The PDK used here is ASAP7 with modified .lib files: the timing, capacitance and power values were changed, while the .lef, .gds and wire RC files are unchanged. All results below are for the modified .lib, and differ from what the original PDK gives.

<file path="config.mk">
export PLATFORM = asap7
export DESIGN_NAME = slon_led_seq_flat
export DESIGN_NICKNAME = d
export VERILOG_FILES = /design/src/rtl/slon_pkg.sv /design/src/rtl/slon_led_seq_if.sv /design/src/rtl/slon_tick_gen.sv /design/src/rtl/slon_led_seq.sv /design/src/flat_wrapper.sv
export SDC_FILE = /design/constraint.sdc
export NUM_CORES = 1
export LEC_CHECK = 0
export ABC_AREA = 1
export BC_NLDM_LIB_FILES = /design/modified/asap7sc7p5t_AO_RVT_FF_nldm_211120.lib /design/modified/asap7sc7p5t_INVBUF_RVT_FF_nldm_220122.lib /design/modified/asap7sc7p5t_OA_RVT_FF_nldm_211120.lib /design/modified/asap7sc7p5t_SIMPLE_RVT_FF_nldm_211120.lib /design/modified/asap7sc7p5t_SEQ_RVT_FF_nldm_220123.lib
export BUFFER_PORTS_ARGS = -buffer_cell BUFx4_ASAP7_75t_R
export CAP_MARGIN = 20
export CELL_PAD_IN_SITES_DETAIL_PLACEMENT = 1
export CELL_PAD_IN_SITES_GLOBAL_PLACEMENT = 1
export CORE_MARGIN = 3
export CORE_UTILIZATION = 45
export CORNER = BC
export CTS_CLUSTER_SIZE = 20
export DETAILED_ROUTE_END_ITERATION = 8
export GPL_TIMING_DRIVEN = 1
export PLACE_DENSITY = 0.77
export SLEW_MARGIN = 20
export SYNTH_ARGS = -nofsm -noshare
export SYNTH_HDL_FRONTEND = slang
export SYNTH_HIERARCHICAL = 1
export SYNTH_MINIMUM_KEEP_SIZE = 0
export SYNTH_SLANG_ARGS = --single-unit
</file>
<file path="constraint.sdc">
# times in ps, capacitances in fF
create_clock -name clk -period 240 [get_ports clk]
set_clock_uncertainty 5 [all_clocks]
set_input_delay 36 -clock clk [delete_from_list [all_inputs] [get_ports clk]]
set_output_delay 36 -clock clk [all_outputs]
set_load 2 [all_outputs]
</file>
<file path="src/rtl/slon_pkg.sv">
// Shared types and constants for the slon board LED sequencer.
// Pattern modes, bounce direction and per-mode reload values.
package slon_pkg;

    typedef enum logic [1:0] {
        LED_STATIC,
        LED_COUNT,
        LED_WALK,
        LED_BOUNCE
    } led_mode_t;

    typedef enum logic {
        DIR_UP,
        DIR_DOWN
    } led_dir_t;

    localparam logic [3:0] LED_STATIC_PAT  = 4'b1010;
    localparam logic [3:0] LED_ONEHOT_INIT = 4'b0001;

    function automatic logic [3:0] mode_init(led_mode_t m);
        logic [3:0] v;
        unique case (m)
            LED_STATIC: v = LED_STATIC_PAT;
            LED_COUNT:  v = 4'b0000;
            LED_WALK:   v = LED_ONEHOT_INIT;
            LED_BOUNCE: v = LED_ONEHOT_INIT;
        endcase
        return v;
    endfunction

endpackage

</file>
<file path="src/rtl/slon_led_seq_if.sv">
// Control/pattern bundle between the LED sequencer and its driver.
// The sequencer is the slave; the driver sets en/mode and reads led/stepTick.
interface slon_led_seq_if;
    import slon_pkg::*;

    logic      en;
    led_mode_t mode;
    logic [3:0] led;
    logic      stepTick;

    modport master (
        output en,
        output mode,
        input  led,
        input  stepTick
    );

    modport slave (
        input  en,
        input  mode,
        output led,
        output stepTick
    );

endinterface

</file>
<file path="src/rtl/slon_tick_gen.sv">
// Enable-gated prescaler producing a one-cycle tick every TICK_DIV cycles.
// Counter freezes while en is low so a paused step resumes where it left off.
module slon_tick_gen #(
    parameter int TICK_DIV = 12_500_000
) (
    input  logic clk,
    input  logic rst_n,
    input  logic en,
    output logic tick
);

    localparam int W = (TICK_DIV > 1) ? $clog2(TICK_DIV) : 1;
    localparam logic [W-1:0] LAST = W'(TICK_DIV - 1);

    logic [W-1:0] cnt_q;
    logic [W-1:0] cnt_d;

    assign tick = en && (cnt_q == LAST);

    always_comb begin
        cnt_d = cnt_q;
        if (tick) begin
            cnt_d = '0;
        end else if (en) begin
            cnt_d = cnt_q + W'(1);
        end
    end

    always_ff @(posedge clk or negedge rst_n) begin
        if (!rst_n) begin
            cnt_q <= '0;
        end else begin
            cnt_q <= cnt_d;
        end
    end

endmodule

</file>
<file path="src/rtl/slon_led_seq.sv">
// LED pattern sequencer: static, binary count, walking one, ping-pong.
// A mode change is taken only on a tick and reloads instead of stepping.
module slon_led_seq
    import slon_pkg::*;
#(
    parameter int TICK_DIV = 12_500_000
) (
    input  logic           clk,
    input  logic           rst_n,
    slon_led_seq_if.slave  bus
);

    logic      tick;
    logic [3:0] led_q, led_d;
    led_mode_t mode_q, mode_d;
    led_dir_t  dir_q, dir_d;
    logic      step_q;
    logic [3:0] shl, shr;

    slon_tick_gen #(
        .TICK_DIV (TICK_DIV)
    ) u_tick (
        .clk   (clk),
        .rst_n (rst_n),
        .en    (bus.en),
        .tick  (tick)
    );

    assign shl = {led_q[2:0], 1'b0};
    assign shr = {1'b0, led_q[3:1]};

    always_comb begin
        led_d  = led_q;
        mode_d = mode_q;
        dir_d  = dir_q;
        if (tick) begin
            if (bus.mode != mode_q) begin
                mode_d = bus.mode;
                led_d  = mode_init(bus.mode);
                dir_d  = DIR_UP;
            end else begin
                unique case (mode_q)
                    LED_STATIC: led_d = LED_STATIC_PAT;
                    LED_COUNT:  led_d = led_q + 4'd1;
                    LED_WALK: begin
                        if (!$onehot(led_q)) begin
                            led_d = LED_ONEHOT_INIT;
                            dir_d = DIR_UP;
                        end else begin
                            led_d = {led_q[2:0], led_q[3]};
                        end
                    end
                    LED_BOUNCE: begin
                        // direction flips on reaching either end, not on leaving it
                        if (!$onehot(led_q)) begin
                            led_d = LED_ONEHOT_INIT;
                            dir_d = DIR_UP;
                        end else if (dir_q == DIR_UP) begin
                            led_d = shl;
                            if (shl == 4'b1000) dir_d = DIR_DOWN;
                        end else begin
                            led_d = shr;
                            if (shr == 4'b0001) dir_d = DIR_UP;
                        end
                    end
                endcase
            end
        end
    end

    always_ff @(posedge clk or negedge rst_n) begin
        if (!rst_n) begin
            led_q  <= LED_STATIC_PAT;
            mode_q <= LED_STATIC;
            dir_q  <= DIR_UP;
            step_q <= 1'b0;
        end else begin
            led_q  <= led_d;
            mode_q <= mode_d;
            dir_q  <= dir_d;
            step_q <= tick;
        end
    end

    assign bus.led      = led_q;
    assign bus.stepTick = step_q;

endmodule

</file>
<file path="src/flat_wrapper.sv">
// flat-port wrapper written by rule: the top's interface ports become plain ports
module slon_led_seq_flat import slon_pkg::*;
#(
    parameter int TICK_DIV = 12_500_000
)
  (clk, rst_n, bus_en, bus_mode, bus_led, bus_stepTick);
  slon_led_seq_if bus_i ();
  input  logic clk;
  input  logic rst_n;
  input wire logic [$bits(bus_i.en)-1:0] bus_en;
  input wire logic [$bits(bus_i.mode)-1:0] bus_mode;
  output wire logic [$bits(bus_i.led)-1:0] bus_led;
  output wire logic [$bits(bus_i.stepTick)-1:0] bus_stepTick;
  assign bus_i.en = bus_en;
  assign bus_i.mode = bus_mode;
  assign bus_led = bus_i.led;
  assign bus_stepTick = bus_i.stepTick;
  slon_led_seq #(.TICK_DIV(TICK_DIV)) u_core (.clk(clk), .rst_n(rst_n), .bus(bus_i));
endmodule
</file>
<file path="asap7_excerpts/config.mk">
# Some lines of asap7/config.mk
# The design's config.mk overrides what is set with ?=.
export DONT_USE_CELLS          = *x1p*_ASAP7* *xp*_ASAP7*
export DONT_USE_CELLS          += SDF* ICG*
export PLACE_DENSITY ?= 0.60
export MIN_ROUTING_LAYER       ?= M2
export MIN_CLK_ROUTING_LAYER   ?= M4
export MAX_ROUTING_LAYER       ?= M7
</file>
<file path="asap7_excerpts/tech.lef">
# Some lines of asap7/lef/asap7_tech_1x_201209.lef
LAYER M1
  TYPE ROUTING ;
  DIRECTION VERTICAL ;
  PITCH 0.036 ;
  WIDTH 0.018 ;
END M1
LAYER M2
  TYPE ROUTING ;
  DIRECTION HORIZONTAL ;
  WIDTH 0.018 ;
  PITCH 0.045 0.036 ;
END M2
LAYER M3
  TYPE ROUTING ;
  DIRECTION VERTICAL ;
  PITCH 0.036 ;
  WIDTH 0.018 ;
END M3
LAYER M4
  TYPE ROUTING ;
  DIRECTION HORIZONTAL ;
  PITCH 0.048 ;
  WIDTH 0.024 ;
END M4
LAYER M5
  TYPE ROUTING ;
  DIRECTION VERTICAL ;
  PITCH 0.048 ;
  WIDTH 0.024 ;
END M5
LAYER M6
  TYPE ROUTING ;
  DIRECTION HORIZONTAL ;
  PITCH 0.064 ;
  WIDTH 0.032 ;
END M6
LAYER M7
  TYPE ROUTING ;
  DIRECTION VERTICAL ;
  PITCH 0.064 ;
  WIDTH 0.032 ;
  TYPE ROUTING ;
  DIRECTION VERTICAL ;
END M7
# Some lines of asap7/lef/asap7sc7p5t_28_R_1x_220121a.lef
SITE asap7sc7p5t
  CLASS CORE ;
  SIZE 0.054 BY 0.270 ;
END asap7sc7p5t
</file>
<file path="asap7_excerpts/setRC.tcl">
# Some lines of asap7/setRC.tcl
# Resistance in kohm and capacitance in fF, per um of wire. Final timing uses extracted values instead.
set_layer_rc -layer M2 -resistance 4.62311E-02 -capacitance 1.84542E-01
set_layer_rc -layer M3 -resistance 3.63251E-02 -capacitance 1.53955E-01
set_layer_rc -layer M4 -resistance 2.03083E-02 -capacitance 1.89434E-01
set_layer_rc -layer M5 -resistance 1.93005E-02 -capacitance 1.71593E-01
set_layer_rc -layer M6 -resistance 1.18619E-02 -capacitance 1.76146E-01
set_layer_rc -layer M7 -resistance 1.25311E-02 -capacitance 1.47030E-01
set_wire_rc -signal -resistance 3.23151E-02 -capacitance 1.73323E-01
set_wire_rc -clock -resistance 5.13971E-02 -capacitance 1.44549E-01
</file>
<file path="asap7_excerpts/modified/cells.lib">
/* modified .lib: these are not the original PDK's values */
/* Excerpt of the modified library that the flow read. It holds, for a selection of cell families,
   the type with the most total area after synthesis (run 1). It also covers part of the worst setup
   path after layout (run 1). Delay tables are given for some arcs of that path, cut to the rows and
   columns near its slews and loads. Where several tables fit an arc's edges, the slowest sets its
   delay; tables that set no delay on this path are left out. Further tables are examples, with
   their first few index points only. All files have the units and conditions of the first.
   Everything else is left out. */
/* /design/modified/asap7sc7p5t_AO_RVT_FF_nldm_211120.lib (modified) */
library (asap7sc7p5t_AO_RVT_FF_nldm_211120) {
  delay_model : table_lookup;
  capacitive_load_unit (1,ff);
  leakage_power_unit : "1pW";
  time_unit : "1ps";
  voltage_unit : "1V";
  nom_voltage : 0.77;
  lu_table_template (delay_template_7x7_x1) {
    variable_1 : input_net_transition;
    variable_2 : total_output_net_capacitance;
  }
  cell (AO21x1_ASAP7_75t_R) {
    area : 0.08748;
    leakage_power () {
      value : 66.4322;
    }
    pin (Y) {
      direction : output;
      function : "(A1 * A2) + (B)";
      timing () {
        related_pin : "B";
        timing_sense : positive_unate;
        timing_type : combinational;
        when : "(!A1 * A2)";
        cell_rise (delay_template_7x7_x1) {
          index_1 ("10, 20");
          index_2 ("0.72, 1.44, 2.88");
          values ( \
            "14.5531, 17.1442, 21.9784", \
            "17.1626, 19.8073, 24.6897" \
          );
        }
      }
    }
    pin (A1) {
      direction : input;
      capacitance : 0.496006;
      rise_capacitance : 0.496006;
      fall_capacitance : 0.489278;
    }
    pin (A2) {
      direction : input;
      capacitance : 0.507338;
      rise_capacitance : 0.507338;
      fall_capacitance : 0.507201;
    }
    pin (B) {
      direction : input;
      capacitance : 0.50757;
      rise_capacitance : 0.501454;
      fall_capacitance : 0.50757;
    }
  }
}
/* /design/modified/asap7sc7p5t_INVBUF_RVT_FF_nldm_220122.lib (modified) */
library (asap7sc7p5t_INVBUF_RVT_FF_nldm_211120) {
  lu_table_template (delay_template_7x7_x1) {
    variable_1 : input_net_transition;
    variable_2 : total_output_net_capacitance;
  }
  cell (BUFx3_ASAP7_75t_R) {
    area : 0.08748;
    pin (Y) {
      direction : output;
      function : "A";
      timing () {
        related_pin : "A";
        timing_sense : positive_unate;
        timing_type : combinational;
        cell_fall (delay_template_7x7_x1) {
          index_1 ("20, 40");
          index_2 ("1.44, 2.88");
          values ( \
            "20.0795, 21.9927", \
            "25.5337, 27.6003" \
          );
        }
      }
    }
    pin (A) {
      direction : input;
      capacitance : 0.54094;
      rise_capacitance : 0.540825;
      fall_capacitance : 0.54094;
    }
  }
  cell (BUFx6f_ASAP7_75t_R) {
    area : 0.1458;
    leakage_power () {
      value : 255.711;
    }
    pin (Y) {
      direction : output;
      function : "A";
    }
    pin (A) {
      direction : input;
      capacitance : 1.03986;
      rise_capacitance : 1.03986;
      fall_capacitance : 1.0371;
    }
  }
  cell (INVx1_ASAP7_75t_R) {
    area : 0.04374;
    leakage_power () {
      value : 30.3331;
    }
    pin (Y) {
      direction : output;
      function : "!A";
      timing () {
        related_pin : "A";
        timing_sense : negative_unate;
        timing_type : combinational;
        cell_rise (delay_template_7x7_x1) {
          index_1 ("10, 20");
          index_2 ("2.88, 5.76");
          values ( \
            "10.8259, 17.3615", \
            "13.8239, 20.363" \
          );
        }
      }
    }
    pin (A) {
      direction : input;
      capacitance : 0.622182;
      rise_capacitance : 0.622147;
      fall_capacitance : 0.622182;
    }
  }
}
/* /design/modified/asap7sc7p5t_OA_RVT_FF_nldm_211120.lib (modified) */
library (asap7sc7p5t_OA_RVT_FF_nldm_211120) {
  lu_table_template (delay_template_7x7_x1) {
    variable_1 : input_net_transition;
    variable_2 : total_output_net_capacitance;
  }
  power_lut_template (power_template_7x7_x1) {
    variable_1 : input_transition_time;
    variable_2 : total_output_net_capacitance;
  }
  cell (OAI21x1_ASAP7_75t_R) {
    area : 0.11664;
    leakage_power () {
      value : 62.2707;
    }
    pin (Y) {
      direction : output;
      function : "(!A1 * !A2) + (!B)";
      timing () {
        related_pin : "A1";
        timing_sense : negative_unate;
        timing_type : combinational;
        cell_rise (delay_template_7x7_x1) {
          index_1 ("5, 10, 20");
          index_2 ("0.72, 1.44, 2.88");
          values ( \
            "6.55673, 8.20443, 11.3924", \
            "7.85139, 9.47324, 12.671", \
            "10.012, 12.0181, 15.4434" \
          );
        }
      }
      internal_power () {
        related_pin : "B";
        when : "(!A1 * A2)";
        rise_power (power_template_7x7_x1) {
          index_1 ("5, 10, 20");
          index_2 ("0.72, 1.44, 2.88");
          values ( \
            "0.497647, 0.50727, 0.520653", \
            "0.486119, 0.491925, 0.504194", \
            "0.486257, 0.490663, 0.495254" \
          );
        }
      }
    }
    pin (A1) {
      direction : input;
      capacitance : 0.966584;
      rise_capacitance : 0.966584;
      fall_capacitance : 0.955438;
    }
    pin (A2) {
      direction : input;
      capacitance : 0.841558;
      rise_capacitance : 0.840536;
      fall_capacitance : 0.841558;
    }
    pin (B) {
      direction : input;
      capacitance : 1.07553;
      rise_capacitance : 1.07505;
      fall_capacitance : 1.07553;
    }
  }
}
/* /design/modified/asap7sc7p5t_SIMPLE_RVT_FF_nldm_211120.lib (modified) */
library (asap7sc7p5t_SIMPLE_RVT_FF_nldm_250407) {
  lu_table_template (delay_template_7x7) {
    variable_1 : input_net_transition;
    variable_2 : total_output_net_capacitance;
  }
  power_lut_template (power_template_7x7) {
    variable_1 : input_transition_time;
    variable_2 : total_output_net_capacitance;
  }
  cell (AND2x2_ASAP7_75t_R) {
    area : 0.08748;
    cell_leakage_power : 82.2506;
    leakage_power () {
      value : 82.2506;
    }
    pin (Y) {
      direction : output;
      function : "(A * B)";
      timing () {
        related_pin : "A";
        timing_sense : positive_unate;
        timing_type : combinational;
        cell_rise (delay_template_7x7) {
          index_1 ("5, 10");
          index_2 ("1.44, 2.88, 5.76");
          values ( \
            "18.9111, 22.1493, 27.7351", \
            "20.1734, 23.4085, 28.9869" \
          );
        }
      }
    }
    pin (A) {
      direction : input;
      capacitance : 0.429801;
      rise_capacitance : 0.429801;
      fall_capacitance : 0.421219;
    }
    pin (B) {
      direction : input;
      capacitance : 0.438528;
      rise_capacitance : 0.437866;
      fall_capacitance : 0.438528;
    }
  }
  cell (NAND2x1_ASAP7_75t_R) {
    area : 0.08748;
    cell_leakage_power : 83.246;
    leakage_power () {
      value : 83.246;
    }
    pin (Y) {
      direction : output;
      function : "(!A) + (!B)";
      internal_power () {
        related_pin : "B";
        rise_power (power_template_7x7) {
          index_1 ("5, 10, 20");
          index_2 ("0.72, 1.44, 2.88");
          values ( \
            "0.300431, 0.328468, 0.354121", \
            "0.274011, 0.298336, 0.326629", \
            "0.26467, 0.279222, 0.298745" \
          );
        }
      }
    }
    pin (A) {
      direction : input;
      capacitance : 1.11135;
      rise_capacitance : 1.11135;
      fall_capacitance : 1.07667;
    }
    pin (B) {
      direction : input;
      capacitance : 1.11297;
      rise_capacitance : 1.11131;
      fall_capacitance : 1.11297;
    }
  }
  cell (NAND2x2_ASAP7_75t_R) {
    area : 0.1458;
    pin (Y) {
      direction : output;
      function : "(!A) + (!B)";
      timing () {
        related_pin : "A";
        timing_sense : negative_unate;
        timing_type : combinational;
        cell_rise (delay_template_7x7) {
          index_1 ("10, 20, 40, 80");
          index_2 ("1.44, 2.88, 5.76");
          values ( \
            "12.8076, 15.5885, 20.9883", \
            "16.7485, 20.0772, 25.7107", \
            "22.437, 26.718, 34.0641", \
            "30.7991, 36.3732, 46.0304" \
          );
        }
      }
    }
    pin (A) {
      direction : input;
      capacitance : 2.16206;
      rise_capacitance : 2.16206;
      fall_capacitance : 2.09728;
    }
    pin (B) {
      direction : input;
      capacitance : 2.28841;
      rise_capacitance : 2.28449;
      fall_capacitance : 2.28841;
    }
  }
  cell (NOR2x1_ASAP7_75t_R) {
    area : 0.08748;
    cell_leakage_power : 35.3221;
    leakage_power () {
      value : 35.3221;
    }
    pin (Y) {
      direction : output;
      function : "(!A * !B)";
      timing () {
        related_pin : "B";
        timing_sense : negative_unate;
        timing_type : combinational;
        cell_rise (delay_template_7x7) {
          index_1 ("5, 10");
          index_2 ("0.72, 1.44");
          values ( \
            "8.00387, 10.6334", \
            "9.85, 12.6363" \
          );
        }
      }
    }
    pin (A) {
      direction : input;
      capacitance : 0.91513;
      rise_capacitance : 0.88431;
      fall_capacitance : 0.91513;
    }
    pin (B) {
      direction : input;
      capacitance : 0.92752;
      rise_capacitance : 0.92752;
      fall_capacitance : 0.925873;
    }
  }
  cell (OR4x1_ASAP7_75t_R) {
    area : 0.10206;
    cell_leakage_power : 92.8745;
    leakage_power () {
      value : 92.8745;
    }
    pin (Y) {
      direction : output;
      function : "(A) + (B) + (C) + (D)";
      timing () {
        related_pin : "A";
        timing_sense : positive_unate;
        timing_type : combinational;
        cell_rise (delay_template_7x7) {
          index_1 ("5, 10");
          index_2 ("0.72, 1.44");
          values ( \
            "10.3712, 12.5125", \
            "11.853, 13.997" \
          );
        }
      }
    }
    pin (A) {
      direction : input;
      capacitance : 0.453282;
      rise_capacitance : 0.453282;
      fall_capacitance : 0.452212;
    }
    pin (B) {
      direction : input;
      capacitance : 0.423415;
      rise_capacitance : 0.415479;
      fall_capacitance : 0.423415;
    }
    pin (C) {
      direction : input;
      capacitance : 0.42251;
      rise_capacitance : 0.41377;
      fall_capacitance : 0.42251;
    }
    pin (D) {
      direction : input;
      capacitance : 0.435006;
      rise_capacitance : 0.425502;
      fall_capacitance : 0.435006;
    }
  }
  cell (TIEHIx1_ASAP7_75t_R) {
    area : 0.04374;
    cell_leakage_power : 1.21078;
    leakage_power () {
      value : 1.21078;
    }
    pin (H) {
      direction : output;
      function : "1";
    }
  }
  cell (XOR2x2_ASAP7_75t_R) {
    area : 0.16038;
    cell_leakage_power : 107.25;
    leakage_power () {
      value : 107.25;
    }
    pin (Y) {
      direction : output;
      function : "(A * !B) + (!A * B)";
      timing () {
        related_pin : "A";
        timing_sense : non_unate;
        timing_type : combinational;
        cell_rise (delay_template_7x7) {
          index_1 ("5, 10, 20");
          index_2 ("1.44, 2.88");
          values ( \
            "22.5321, 25.0538", \
            "23.9633, 26.4891", \
            "26.4525, 28.9804" \
          );
        }
      }
    }
    pin (A) {
      direction : input;
      capacitance : 0.776744;
      rise_capacitance : 0.716601;
      fall_capacitance : 0.776744;
    }
    pin (B) {
      direction : input;
      capacitance : 0.843757;
      rise_capacitance : 0.843757;
      fall_capacitance : 0.838656;
    }
  }
}
/* /design/modified/asap7sc7p5t_SEQ_RVT_FF_nldm_220123.lib (modified) */
library (asap7sc7p5t_SEQ_RVT_FF_nldm_220123) {
  lu_table_template (delay_template_7x7) {
    variable_1 : input_net_transition;
    variable_2 : total_output_net_capacitance;
  }
  power_lut_template (passive_power_template_7x1) {
    variable_1 : input_transition_time;
  }
  cell (DFFASRHQNx1_ASAP7_75t_R) {
    area : 0.37908;
    leakage_power () {
      value : 211.645;
    }
    pin (QN) {
      direction : output;
      function : "IQN";
      timing () {
        related_pin : "CLK";
        timing_sense : non_unate;
        timing_type : rising_edge;
        cell_fall (delay_template_7x7) {
          index_1 ("20, 40, 80");
          index_2 ("0.72, 1.44, 2.88");
          values ( \
            "44.1253, 48.3558, 55.187", \
            "48.6075, 52.8344, 59.6556", \
            "54.5615, 58.7832, 65.6084" \
          );
        }
      }
    }
    pin (CLK) {
      direction : input;
      capacitance : 0.523278;
      rise_capacitance : 0.523278;
      fall_capacitance : 0.523076;
      internal_power () {
        when : "(!D * !RESETN * !SETN * !QN)";
        rise_power (passive_power_template_7x1) {
          index_1 ("5, 10");
          values ( \
            "0.41478, 0.408778" \
          );
        }
      }
    }
    pin (D) {
      direction : input;
      capacitance : 0.648366;
      rise_capacitance : 0.648366;
      fall_capacitance : 0.645331;
    }
    pin (RESETN) {
      direction : input;
      capacitance : 0.835025;
      rise_capacitance : 0.835025;
      fall_capacitance : 0.832315;
    }
    pin (SETN) {
      direction : input;
      capacitance : 1.21104;
      rise_capacitance : 1.20859;
      fall_capacitance : 1.21104;
    }
    ff (IQN,IQNN) {
      clear : "!SETN";
      clocked_on : "CLK";
      next_state : "!D";
      preset : "!RESETN";
    }
  }
}
</file>
# results with the modified .lib
# After elaboration in Yosys (flattened, before gate mapping)
# Cells that the tools add are included.
[totals]
out_inout_bits = 5
word_cells = 45
register_bits = 32
[op_classes]
mux = 15
reduce_logical = 8
n_eq_ne = 12
n_addsub = 5
[op_table]
columns = ["operator", "n"]
rows = [
  ["two-way mux 24 bit", 2],
  ["adder 24 x 1 -> 24 bit (second input constant)", 1],
  ["== test 24 bit (second input constant)", 1],
  ["two-way mux 4 bit", 4],
  ["case mux 4 bit (4 select lines)", 1],
  ["case mux 4 bit (3 select lines)", 1],
  ["== test 2 bit (second input constant)", 4],
  ["== test 3 x 1 -> 1 bit (second input constant)", 2],
  ["two-way mux 1 bit", 6],
  ["adder 1 x 1 -> 2 bit", 2],
  ["adder 4 x 1 -> 4 bit (second input constant)", 1],
  ["== test 2 x 1 -> 1 bit (second input constant)", 2],
  ["zero test 2 bit", 2],
  ["adder 3 bit", 1],
  ["== test 3 bit (second input constant)", 1],
  ["inequality test 3 x 2 -> 1 bit (second input constant)", 1],
  ["AND reduction 3 bit", 1],
  ["nonzero test 3 bit", 1],
  ["inequality test 2 bit", 1],
  ["case mux 1 bit (2 select lines)", 1],
  ["AND reduction 2 bit", 1],
  ["nonzero test 2 bit", 1],
  ["OR reduction 2 bit", 1],
  ["logical AND 1 bit", 1],
]

# Depth between registers and ports, before layout
# Gate-level depths: netlist (run 1).
[depth]
depth_word = 6
mapped_depth = 13

# Cells and area by module
# Netlist (run 1), hierarchy kept.
[modules_own_cells]
columns = ["module", "seq_area_each_um2", "instances", "cells_per_inst", "area_per_inst_um2"]
rows = [
  ["slon_tick_gen", 9.098, 1, 217, 28.562],
  ["slon_led_seq", 3.033, 1, 96, 11.956],
]

# Worst setup path before layout (run 1)
# No wires, ideal clock.
[synth_timing]
path_kind = "reg-to-reg"
startpoint = "register u_core.u_tick.cnt_q[0]"
endpoint = "register u_core.led_q[3] (netlist: u_core/bus.led[3])"
synth_period_minus_slack_ps = 278.6
slack_ps = -38.6
n_path_buf = 1
arrival_time_ps = 257.9
required_time_ps = 219.2
path_stages_with_launch = 12
setup_time_ps = 15.8
cell_sequence = "DFFASRHQNx1 -> NOR2x2 -> NAND2x2 -> NOR2x2 -> NAND2x2 -> NOR2x2 -> BUFx3 -> INVx1 -> NOR2x1 -> OAI21x1 -> OAI21x1 -> INVx1"
[synth_via]
elab_chain_cells = 2
[synth_lines]
columns = ["item", "line", "source"]
rows = [
  ["start: declaration", "slon_tick_gen.sv:15", "logic [W-1:0] cnt_q;"],
  ["start signal: assignment", "slon_tick_gen.sv:33", "cnt_q <= cnt_d;"],
  ["== test 24 bit", "slon_tick_gen.sv:18", "assign tick = en && (cnt_q == LAST);"],
  ["logical AND 1 bit", "slon_tick_gen.sv:18", ""],
  ["named net u_core.tick", "slon_led_seq.sv:13", "logic tick;"],
  ["end signal: assignment", "slon_led_seq.sv:78", "led_q <= led_d;"],
  ["end: declaration", "slon_led_seq.sv:14", "logic [3:0] led_q, led_d;"],
]
# The timed path passes the listed nets, and every way through them passes these cells.
# A chain may end at the register's enable or synchronous reset.

# Final worst setup path (run 1)
[layout_timing]
startpoint = "register u_core.u_tick.cnt_q[22]"
endpoint = "register u_core.mode_q[0]"
[layout_via]
elab_chain_cells = 3
[layout_lines]
columns = ["item", "line", "source"]
rows = [
  ["== test 24 bit", "slon_tick_gen.sv:18", ""],
  ["logical AND 1 bit", "slon_tick_gen.sv:18", ""],
  ["named net u_core.tick", "slon_led_seq.sv:13", ""],
  ["AND reduction 2 bit (no source line)", "--", ""],
  ["end signal: assignment", "slon_led_seq.sv:79", "mode_q <= mode_d;"],
  ["end: declaration", "slon_led_seq.sv:15", "led_mode_t mode_q, mode_d;"],
]
# The timed path passes the listed nets, and every way through them passes these cells.

# Cells and area after synthesis (run 1), for the excerpt's cell types
[synth_cells_by_type]
columns = ["lib_cell", "n", "total_area_um2"]
rows = [
  ["DFFASRHQNx1", 32, 12.131],
  ["OAI21x1", 33, 3.849],
  ["NAND2x1", 41, 3.587],
  ["NOR2x1", 36, 3.149],
  ["INVx1", 39, 1.706],
  ["XOR2x2", 10, 1.604],
  ["NAND2x2", 9, 1.312],
  ["OR4x1", 11, 1.123],
  ["BUFx6f", 5, 0.729],
  ["AO21x1", 6, 0.525],
  ["BUFx3", 6, 0.525],
  ["AND2x2", 3, 0.262],
  ["TIEHIx1", 2, 0.087],
  ["other types (16)", 80, 9.929],
  ["total", 313, 40.518],
]

# Cell delays on the worst setup path of the routed design (run 1)
# Loads are pin plus wire capacitance. Wire resistance can move a delay away from a plain table lookup.
[layout_path_start]
path_kind = "reg-to-reg"
launch_clock_arrival_ps = 44.5
[layout_path_arcs]
columns = ["lib_cell", "pins", "edge_in_out", "input_wire_delay_ps", "input_slew_ps", "fanout", "output_load_fF", "arc_delay_ps"]
rows = [
  ["DFFASRHQNx1", "CLK -> QN", "rise -> fall", 0.0, 28.5, 2, 1.31, 49.5],
  ["INVx1", "A -> Y", "fall -> rise", 0.1, 19.6, 3, 3.22, 14.4],
  ["NOR2x1", "B -> Y", "rise -> fall", 0.2, 20.1, 1, 1.41, 15.1],
  ["NAND2x1", "A -> Y", "fall -> rise", 0.1, 20.2, 1, 1.07, 18.5],
  ["NOR2x1", "B -> Y", "rise -> fall", 0.1, 19.5, 1, 2.26, 18.2],
  ["NAND2x2", "A -> Y", "fall -> rise", 0.2, 21.9, 2, 2.99, 20.9],
  ["NOR2x2", "B -> Y", "rise -> fall", 0.3, 23.1, 6, 8.02, 25.5],
  ["BUFx3", "A -> Y", "fall -> fall", 0.2, 36.3, 1, 1.12, 24.1],
  ["NOR2x1", "B -> Y", "fall -> rise", 0.1, 7.6, 1, 0.65, 8.7],
  ["AO21x1", "B -> Y", "rise -> rise", 0.1, 19.6, 1, 1.02, 18.1],
]
[layout_path_end]
arrival_time_ps = 259.0
required_time_ps = 267.7
slack_ps = 8.6

# results with the modified .lib
==> results.py, run 1 <==
metrics = {
    "critical_path": {
        "endpoint_kind": "flip-flop",
        "critical_path_class": "reg2reg",
        "crit_required_ps": 268,
        "cp-start-kind": "flip-flop",
        "arrival_ps": 259,
        "critical_path.max_fanout": 6,
    },
    "clock_tree": {
        "cts_tree": "done",
        "path_clk_slew_ps": 31,
        "htree_levels": 2,
        "clock-root-buffer": "BUFx2",
        "clkSinkCount": 32,
        "cts_buffers": 5,
        "insertion_delay_ps": 46,
        "clock_path_buffers": 2,
    },
    "timing": {
        "fin_setup_tns_ps": 0,
        "timing.final.max_slew_violations": 0,
        "maxSlewHeadroom": 0.745,
        "finalSetupViolations": 0,
        "hold_viol": 0,
        "fin_crit_sh": 0.964,
        "max_freq_mhz": 4320,
        "tightest_slew_ps": 81.5,
        "holdWs_ps": 5.61,
        "final.min_clock_period_ps": 231,
    },
    "detailed_routing": {
        "avgViaCountPerCell": 6.07,
        "num_vias": 2676,
        "drtIter0Drc": 31,
        "route.m4.wl_um": 37,
        "drt-m2-wl_um": 333,
        "firstDrtPassIters": 2,
        "route.m3.wl_um": 398,
        "ant_nets": 0,
        "wl_per_cell_um": 1.78,
        "drc": 0,
        "totalWireLength_um": 783,
    },
    "global_routing": {
        "overflow": 0,
        "grt_pass1_vias": 2566,
        "globalRouteTotalUtil": 0.0410,
        "grt_pass1_wl_um": 1290,
        "grt_max_degree": 33,
    },
    "yosys": {
        "ys_ff_latch": 32,
        "yosysUniqueCellTypes": 29,
        "synth_area_leaders": "DFFASRHQNx1 30%, OAI21x1 9.5%, NAND2x1 8.9%",
        "syn-cell-area_um2": 40.5,
        "ys.warnings.count": 34,
        "synth-simple-area-share": 0.383,
        "ys_seq_area_frac": 0.299,
        "synth_xor_area_frac": 0.0687,
        "yosysTopAreaCell": "DFFASRHQNx1",
        "synthAdderAreaFrac": 0,
        "netlist_instances": 313,
        "synth.avg_cell_area_um2": 0.129,
        "synth_compound_area_frac": 0.146,
        "synth_comb_area_leader": "simple AND/OR/NAND/NOR gates",
        "synth_top_area_share": 0.299,
    },
    "power": {
        "swShare": 0.322,
        "total_power_uw": 924,
        "internal_power_uw": 626,
        "power_frac_clock": 0.235,
        "p_sw_uw": 298,
        "peakVddDrop_mv": 6.72,
        "combPwrFrac": 0.435,
        "seq_power_share": 0.329,
        "powerDensity_nw_per_um2": 19700,
        "p_leak_uw": 0.0252,
    },
    "finish": {
        "multi_input_area_um2": 24.4,
        "fillers": 632,
        "insertedDiodeCount": 0,
        "nets": 377,
        "final_util": 0.539,
        "drive_gt1_frac": 0.295,
        "register_area_um2": 12.1,
        "final_area_um2": 46.8,
        "areaGrowthSynthToFinish_pct": 15.5,
    },
    "floorplanning": {
        "core_area_um2": 86.8,
        "io_pins": 10,
        "die_x_um": 15.5,
        "die_h_um": 15.5,
        "dieArea_um2": 240,
        "rows": 34,
        "initial_core_util": 0.467,
    },
    "flow_run": {
        "drv_cap": 0,
    },
    "placed_design": {
        "dpl.hpwl_um": 657,
        "io_buffers": 9,
        "placed_area_um2": 45.4,
        "gp_congestion": 0.579,
    },
    "min_path": {
        "hold_class": "in2reg",
    },
    "outcome": {
        "status": "finished, final reports clean",
    },
}
-- per-layer routing --
| metal | global-route usage | vias up | share of wire |
|---|---|---|---|
| M7 | 0 | - | 0 |
| M6 | 0 | 0 | 0 |
| M5 | 0.00866 | 0 | 0.017 |
| M4 | 0.0103 | 12 | 0.047 |
| M3 | 0.0829 | 83 | 0.51 |
| M2 | 0.0957 | 1528 | 0.43 |
| M1 | - | 1053 | - |
-- worst max-delay path: stages (launching register included) --
cell	delay, ps
DFFASRHQNx1	49
INVx1	14
NOR2x1	15
NAND2x1	18
NOR2x1	18
NAND2x2	21
NOR2x2	26
BUFx3	24
NOR2x1	9
AO21x1	18
-- logic make-up (layout without fill, tap and decap cells) --
logic type                after synthesis  in the layout
and+or+nand+nor                       146            146
buffers and inverters                  65             95
AOI/OAI and AO/OA                      51             51
DFF                                    32             32
xor gates and xnor gates               17             17
other                                   2             32
-- layout by cell type, fill, tap and decap left out, types with 4 or more instances in the layout --
cell / instances
NAND2x1: 41
INVx1: 38
NOR2x1: 33
OAI21x1: 33
DFFASRHQNx1: 32
TIEHIx1: 32
BUFx3: 26
NOR2x2: 23
NOR3x1: 12
OR4x1: 11
XOR2x2: 10
BUFx4: 9
NAND2x2: 9
OR3x1: 9
BUFx2: 7
OAI22x1: 6
INVx2: 6
AO21x1: 6
XNOR2x1: 4
AOI21x1: 4
-- per-stage QoR --
| step | cells | worst slack (ps) |
|---|---|---|
| 2_1_floorplan | 343 | 0.380 |
| 3_3_place_gp | 429 | 11.7 |
| 3_5_place_dp | 429 | 7.03 |
| 4_1_cts | 438 | 0.183 |
| 5_1_grt | 441 | -1.42 |
| 6_report | 441 | 8.62 |
-- power groups by stage --
stage          combinational (uW)  sequential (uW)  clock, uW
3_3_place_gp                  391              311          0
3_5_place_dp                  393              313          0
2_1_floorplan                 311              321          0
4_1_cts                       394              306        220
5_1_grt                       420              307        228
6_report                      402              304        217
-- cell usage after synthesis --
library cell,number
INVx4,2
INVx3,2
NOR2x1,36
OA211x2,1
OAI21x1,33
NAND2x1,41
OR3x1,9
NAND2x2,9
BUFx6f,5
XNOR2x1,4
INVx2,6
AND3x1,2
OR4x1,11
AND2x2,3
TIEHIx1,2
NOR2x2,20
INVx1,39
XOR2x2,10
NOR3x1,12
BUFx2,3
AOI21x1,4
OR2x2,3
BUFx3,6
XNOR2x2,3
AO21x1,6
OA21x2,1
OAI22x1,6
BUFx4f,2
DFFASRHQNx1,32
-- timing repair --
action | 4_1_cts | 5_1_grt
gates resized for setup | 0 | 3
setup buffers | 0 | 2
hold buffers | 1 | 1
endpoints found under the setup margin | 0 | 4
endpoints found under the hold margin | 30 | 1
-- path summary, 6_finish.rpt --
kind / from / endpoint / slack (ps) / cells past startpoint
min: bus_en / u_core/u_tick/cnt_q[0] / 6 / 2
min reg2reg: u_core/u_tick/cnt_q[22] / u_core/u_tick/cnt_q[22] / 54 / 2
max reg2reg: u_core/u_tick/cnt_q[22] / u_core/mode_q[0] / 9 / 9
max in group asynchronous: rst_n / u_core/bus.led[1] / 175 / 2
max: u_core/u_tick/cnt_q[22] / u_core/mode_q[0] / 9 / 9
min in group asynchronous: rst_n / u_core/u_tick/cnt_q[19] / 6 / 2
-- cell type report --
| cell class | instances | area share |
|---|---|---|
| sequential | 32 | 0.259 |
| multi-input combinational | 214 | 0.521 |
| tap | 68 | 0.0424 |
| tie | 32 | 0.0299 |
| clock inverter | 2 | 0.00343 |
| timing repair buffer | 38 | 0.0745 |
| clock buffer | 6 | 0.0171 |
| inverter | 49 | 0.0520 |
-- registers in the layout, summed over array words and instances, names as in the netlist --
| name | flops |
|---|---|
| u_core/bus.stepTick | 1 |
| u_core/dir_q | 1 |
| u_core/u_tick/cnt_q | 24 |
| u_core/mode_q | 2 |
| u_core/bus.led | 4 |
Power figures use the tool's default switching activity.
==> run 2: changes to the inputs <==
--- a/config.mk
+++ b/config.mk
@@ -17,7 +17,8 @@
 export CTS_CLUSTER_SIZE = 20
 export DETAILED_ROUTE_END_ITERATION = 8
 export GPL_TIMING_DRIVEN = 1
-export PLACE_DENSITY = 0.77
+export PLACE_DENSITY = 0.83
+export RECOVER_POWER = 100
 export SLEW_MARGIN = 20
 export SYNTH_ARGS = -nofsm -noshare
 export SYNTH_HDL_FRONTEND = slang
==> constraint.sdc (replaced) <==
# times in ps, capacitances in fF
create_clock -name clk -period 240 [get_ports clk]
set_clock_uncertainty 5 [all_clocks]
set_input_delay 12 -clock clk [delete_from_list [all_inputs] [get_ports clk]]
set_output_delay 12 -clock clk [all_outputs]
set_load 2 [all_outputs]
# results with the modified .lib
==> run 2 against run 1 <==
  * Routed wire length increased by 4.7%
  * Sequential share of layout area down 0.056 points
  * Worst hold slack got worse by 2.9 ps
  * Utilization is 0.12 points higher
  * Cell area up 0.22%
  * Register-to-register slack hardly changed
  * Critical path type unchanged
  * Largest cell class unchanged
  * Highest routed layer unchanged
==> results.py, run 2 (synthesis gave the netlist of run 1 again) <==
metrics = {
    "timing": {
        "finalSetupViolations": 0,
        "max_freq_mhz": 4310,
        "maxSlewHeadroom": 0.626,
        "rsz0062_at_grt": "false",
        "hold_viol": 0,
        "fin_setup_tns_ps": 0,
        "fin_crit_sh": 0.967,
        "tightest_slew_ps": 120,
        "final.min_clock_period_ps": 232,
        "timing.final.max_slew_violations": 0,
    },
    "global_routing": {
        "overflow": 0,
        "grt_max_degree": 31,
        "globalRouteTotalUtil": 0.0424,
        "grt_pass1_vias": 2635,
        "grt_pass1_wl_um": 1340,
    },
    "min_path": {
        "hold_class": "in2reg",
    },
    "power": {
        "power_frac_clock": 0.153,
        "p_sw_uw": 296,
        "powerDensity_nw_per_um2": 18200,
        "p_leak_uw": 0.0249,
        "swShare": 0.346,
        "seq_power_share": 0.356,
        "internal_power_uw": 558,
        "peakVddDrop_mv": 4.29,
        "combPwrFrac": 0.491,
    },
    "clock_tree": {
        "htree_levels": 2,
        "cts.repair.resized": 0,
        "path_clk_slew_ps": 27,
        "clkSinkCount": 32,
        "cts_tree": "done",
        "clock-root-buffer": "BUFx2",
        "clock_path_buffers": 2,
        "cts_buffers": 5,
        "insertion_delay_ps": 44,
    },
    "finish": {
        "final_cell_mix": "41 x NAND2x1, 40 x INVx1, 35 x NOR2x1",
        "mostFrequentLayoutCell": "NAND2x1",
        "areaGrowthSynthToFinish_pct": 15.7,
        "multi_input_area_um2": 24.3,
        "register_area_um2": 12.1,
        "insertedDiodeCount": 0,
        "nets": 388,
        "largest_reg_flops": 24,
        "final_cells": 451,
        "fillers": 639,
        "drive_gt1_frac": 0.303,
        "top_register": "u_core/u_tick/cnt_q",
    },
    "detailed_routing": {
        "drtIter0Drc": 32,
        "avgViaCountPerCell": 5.95,
        "totalWireLength_um": 820,
        "ant_nets": 0,
        "firstDrtPassIters": 2,
        "drc": 0,
        "num_vias": 2684,
        "route.m4.wl_um": 40,
        "drt-m2-wl_um": 305,
        "route.m3.wl_um": 462,
        "wl_per_cell_um": 1.82,
    },
    "critical_path": {
        "critical-path-max-stage-delay_ps": 57,
        "cp-start-kind": "flip-flop",
        "critical_path_class": "reg2reg",
        "critical_path.max_fanout": 6,
        "endpoint_kind": "flip-flop",
        "worst_path_max_delay_cell": "DFFASRHQNx1",
        "crit_required_ps": 265,
        "arrival_ps": 257,
        "crit_chain": "NOR2x2 > NAND2x2 > BUFx3 > NOR2x2 > NAND2x2 > NOR3x1 > NOR2x2",
        "path_common_cell": "NOR2x2",
    },
    "outcome": {
        "status": "finished, final reports clean",
    },
    "placed_design": {
        "gp_congestion": 0.561,
        "io_buffers": 9,
        "numPlacedInstances": 430,
        "dpl.hpwl_um": 674,
    },
    "floorplanning": {
        "rows": 34,
        "die_h_um": 15.5,
        "dieArea_um2": 240,
        "die_x_um": 15.5,
        "initial_core_util": 0.467,
        "io_pins": 10,
        "core_area_um2": 86.8,
    },
    "flow_run": {
        "drv_cap": 0,
    },
}
==> run 2: cell types whose count changed in the layout (fill, tap and decap cells not counted), sizes merged <==
| cell | previous run | this run |
|---|---|---|
| INV | 51 | 50 |
| BUF | 44 | 55 |
==> run 2: path summary, 6_finish.rpt <==
check | from | to | slack (ps) | cells past startpoint
worst max-delay path | u_core/u_tick/cnt_q[2] | u_core/u_tick/cnt_q[17] | 8 | 7
worst min-delay path | bus_mode[0] | u_core/mode_q[0] | 3 | 3
worst max register to register | u_core/u_tick/cnt_q[2] | u_core/u_tick/cnt_q[17] | 8 | 7
worst min register to register | u_core/bus.led[2] | u_core/bus.led[2] | 51 | 1
max in group asynchronous | rst_n | u_core/u_tick/cnt_q[11] | 161 | 5
min in group asynchronous | rst_n | u_core/bus.led[1] | 14 | 5
==> run 2: layout make-up <==
cell class,count,area share
multi-input cells,214,0.518
flip-flops and latches,32,0.259
repair buffers,49,0.0896
inverters,49,0.0507
well taps,68,0.0423
tie cells,32,0.0299
clock buffers,6,0.00964
clock inverters,1,0.00155
==> run 2: metrics by stage <==
step,hold WS (ps),setup slack [ps],area [um^2],util,power [uW]
floorplan,-20.9,0.380,42.1,-,632
global placement,24.3,12.2,45.5,0.524,709
detailed placement,24.5,5.60,45.5,0.524,715
CTS,0.669,1.56,46.7,0.539,847
global route,0.308,0.515,46.9,0.541,881
finish,2.66,7.93,46.9,0.541,854
==> run 2: metal layers <==
metal  up-vias  GRT usage  part of all wire
M7           -          0                 0
M6           0          0                 0
M5           0    0.00752             0.013
M4          10    0.00901             0.049
M3          79     0.0962              0.56
M2        1520     0.0893              0.37
M1        1075          -                 -
==> run 2: critical path, delay by kind of cell, from the launching register on <==
family,cells,cell delay (ps)
and+or+nand+nor,6,127
buffers and inverters,1,25
DFF,1,57
==> run 2: repair_timing <==
| action | 4_1_cts | 5_1_grt |
|---|---|---|
| setup endpoints to repair | 0 | 4 |
| setup buffers | 0 | 4 |
| endpoints found under the hold margin | 36 | 0 |
| hold buffers | 10 | 0 |
==> run 2: power by group through the flow <==
stage | Sequential, uW | Combinational (uW) | Clock [uW]
finish | 304 | 420 | 131
global route | 307 | 436 | 138
detailed placement | 312 | 403 | 0
floorplan | 321 | 311 | 0
CTS | 305 | 409 | 132
global placement | 310 | 399 | 0
==> run 3: changes to the inputs <==
--- a/config.mk
+++ b/config.mk
@@ -12,12 +12,12 @@
 export CELL_PAD_IN_SITES_DETAIL_PLACEMENT = 1
 export CELL_PAD_IN_SITES_GLOBAL_PLACEMENT = 1
 export CORE_MARGIN = 3
-export CORE_UTILIZATION = 45
+export CORE_UTILIZATION = 34
 export CORNER = BC
 export CTS_CLUSTER_SIZE = 20
 export DETAILED_ROUTE_END_ITERATION = 8
 export GPL_TIMING_DRIVEN = 1
-export PLACE_DENSITY = 0.83
+export PLACE_DENSITY = 0.67
 export RECOVER_POWER = 100
 export SLEW_MARGIN = 20
 export SYNTH_ARGS = -nofsm -noshare
# results with the modified .lib
==> run 3 against run 2 <==
  * Via count shrank 2.1%
  * Total power grew 5.6%
  * Sequential power is essentially flat
  * Flip-flop and latch count is the same
  * Cell count grew 1.6%
  * Die area grew 19%
  * Critical path type unchanged
  * Largest power group unchanged
==> results.py, run 3 (synthesis gave the netlist of run 1 again) <==
metrics = {
    "outcome": {
        "status": "finished, final reports clean",
    },
    "floorplanning": {
        "rows": 39,
        "core_area_um2": 114,
        "io_pins": 10,
        "die_h_um": 16.9,
        "dieArea_um2": 286,
        "initial_core_util": 0.355,
        "die_x_um": 16.9,
    },
    "clock_tree": {
        "path_clk_slew_ps": 20,
        "htree_levels": 2,
        "clock-root-buffer": "BUFx4",
        "clock_path_buffers": 2,
        "insertion_delay_ps": 50,
        "cts_tree": "done",
        "clkSinkCount": 32,
        "cts_buffers": 5,
    },
    "critical_path": {
        "critical_path_class": "reg2reg",
        "crit_chain": "NOR2x2 > NAND2x2 > BUFx3 > NOR2x2 > NAND2x2 > XNOR2x2 > NOR2x2",
        "critical-path-max-stage-delay_ps": 57,
        "path_common_cell": "NOR2x2",
        "r2r-end": "u_core/u_tick/cnt_q[13]",
        "reg2reg_slack_ps": 8,
        "crit_required_ps": 270,
        "endpoint_kind": "flip-flop",
        "worst_path_max_delay_cell": "DFFASRHQNx1",
        "worst_r2r_path_depth": 7,
        "r2r_start": "u_core/u_tick/cnt_q[2]",
        "cp-start-kind": "flip-flop",
        "critPathBufInv": 1,
        "arrival_ps": 263,
        "crit_family": "simple AND/OR/NAND/NOR gates",
        "critical_path.max_fanout": 6,
    },
    "power": {
        "p_leak_uw": 0.0250,
        "peakVddDrop_mv": 5.77,
        "powerDensity_nw_per_um2": 19100,
        "total_power_uw": 902,
    },
    "placed_design": {
        "gp_congestion": 0.541,
        "numPlacedInstances": 439,
        "io_buffers": 9,
        "placed_area_um2": 45.7,
        "dpl.hpwl_um": 649,
    },
    "timing": {
        "maxSlewHeadroom": 0.580,
        "rsz0062_at_grt": "false",
        "final.min_clock_period_ps": 232,
        "max_freq_mhz": 4300,
        "timing.final.max_slew_violations": 0,
        "fin_crit_sh": 0.968,
        "fin_setup_tns_ps": 0,
        "finalSetupViolations": 0,
        "tightest_slew_ps": 134,
        "hold_viol": 0,
    },
    "detailed_routing": {
        "wl_per_cell_um": 1.74,
        "drtIter0Drc": 45,
        "avgViaCountPerCell": 5.74,
        "firstDrtPassIters": 3,
        "drc": 0,
        "num_vias": 2627,
        "ant_nets": 0,
        "totalWireLength_um": 799,
    },
    "global_routing": {
        "grt_pass1_wl_um": 1330,
        "grt_max_degree": 33,
        "overflow": 0,
        "globalRouteTotalUtil": 0.0357,
        "grt_pass1_vias": 2643,
    },
    "finish": {
        "top_register": "u_core/u_tick/cnt_q",
        "nets": 384,
        "largest_reg_flops": 24,
        "final_area_um2": 47.3,
        "areaGrowthSynthToFinish_pct": 16.6,
        "final_cells": 458,
        "final_util": 0.413,
        "final_cell_mix": "42 x NAND2x1, 40 x INVx1, 34 x NOR2x1",
        "mostFrequentLayoutCell": "NAND2x1",
        "drive_gt1_frac": 0.297,
        "insertedDiodeCount": 0,
    },
    "min_path": {
        "hold_class": "in2reg",
        "hold_start": "bus_en",
        "min_to": "u_core/u_tick/cnt_q[16]",
        "hold_depth": 4,
    },
    "flow_run": {
        "drv_cap": 0,
    },
}
[run 3: power breakdown]
group          total (uW)  switching (uW)  internal [uW]
sequential            306            31.9            274
clock                 203            74.3            129
combinational         393             183            210
total                 902             289            613
[run 3: cell type report]
| type | count | area (um^2) |
|---|---|---|
| clock buffers | 6 | 0.744 |
| clock inverters | 2 | 0.146 |
| fillers | 731 | 67.0 |
| inverters | 49 | 2.38 |
| multi-input cells | 214 | 24.3 |
| flip-flops and latches | 32 | 12.1 |
| well taps | 78 | 2.27 |
| tie cells | 32 | 1.40 |
| repair buffers | 45 | 3.91 |
[run 3: how the worst max path moves through the flow]
stage	start	to	slack, ps	cells after the start
4_1_cts	u_core/u_tick/cnt_q[2]	u_core/u_tick/cnt_q[13]	4	7
3_3_place_gp	u_core/u_tick/cnt_q[2]	u_core/u_tick/cnt_q[13]	8	7
5_1_grt	u_core/u_tick/cnt_q[10]	u_core/dir_q	0.8	9
6_report	u_core/u_tick/cnt_q[2]	u_core/u_tick/cnt_q[13]	8	7
2_1_floorplan	u_core/u_tick/cnt_q[0]	u_core/bus.led[3]	0.4	11
3_5_place_dp	u_core/u_tick/cnt_q[2]	u_core/u_tick/cnt_q[13]	7	7
[run 3: tightest hold or removal path, cell delays in order]
cell and delay [ps]:
BUFx2 12, BUFx4 22, INVx1 20, OAI21x1 8
[run 3: what timing repair did]
item                                    4_1_cts  5_1_grt
setup buffers                                 0        3
endpoints found under the setup margin        0        6
hold buffers                                  8        0
gates resized for setup                       0        0
endpoints found under the hold margin        37        0
[run 3: stage by stage]
stage | worst slack, ps | hold slack (ps)
after floorplan | 0.380 | -20.9
after global placement | 8.01 | 24.7
after detailed placement | 7.14 | 24.8
after CTS | 3.67 | 6.21
after global routing | 0.807 | 6.37
final | 7.71 | 7.90
[run 3: per-layer routing]
| layer | wire [um] | GRT usage |
|---|---|---|
| M3 | 416 | 0.0741 |
| M5 | 10 | 0.00709 |
| M7 | 0 | 0 |
| M4 | 40 | 0.00986 |
| M6 | 0 | 0 |
| M2 | 331 | 0.0806 |
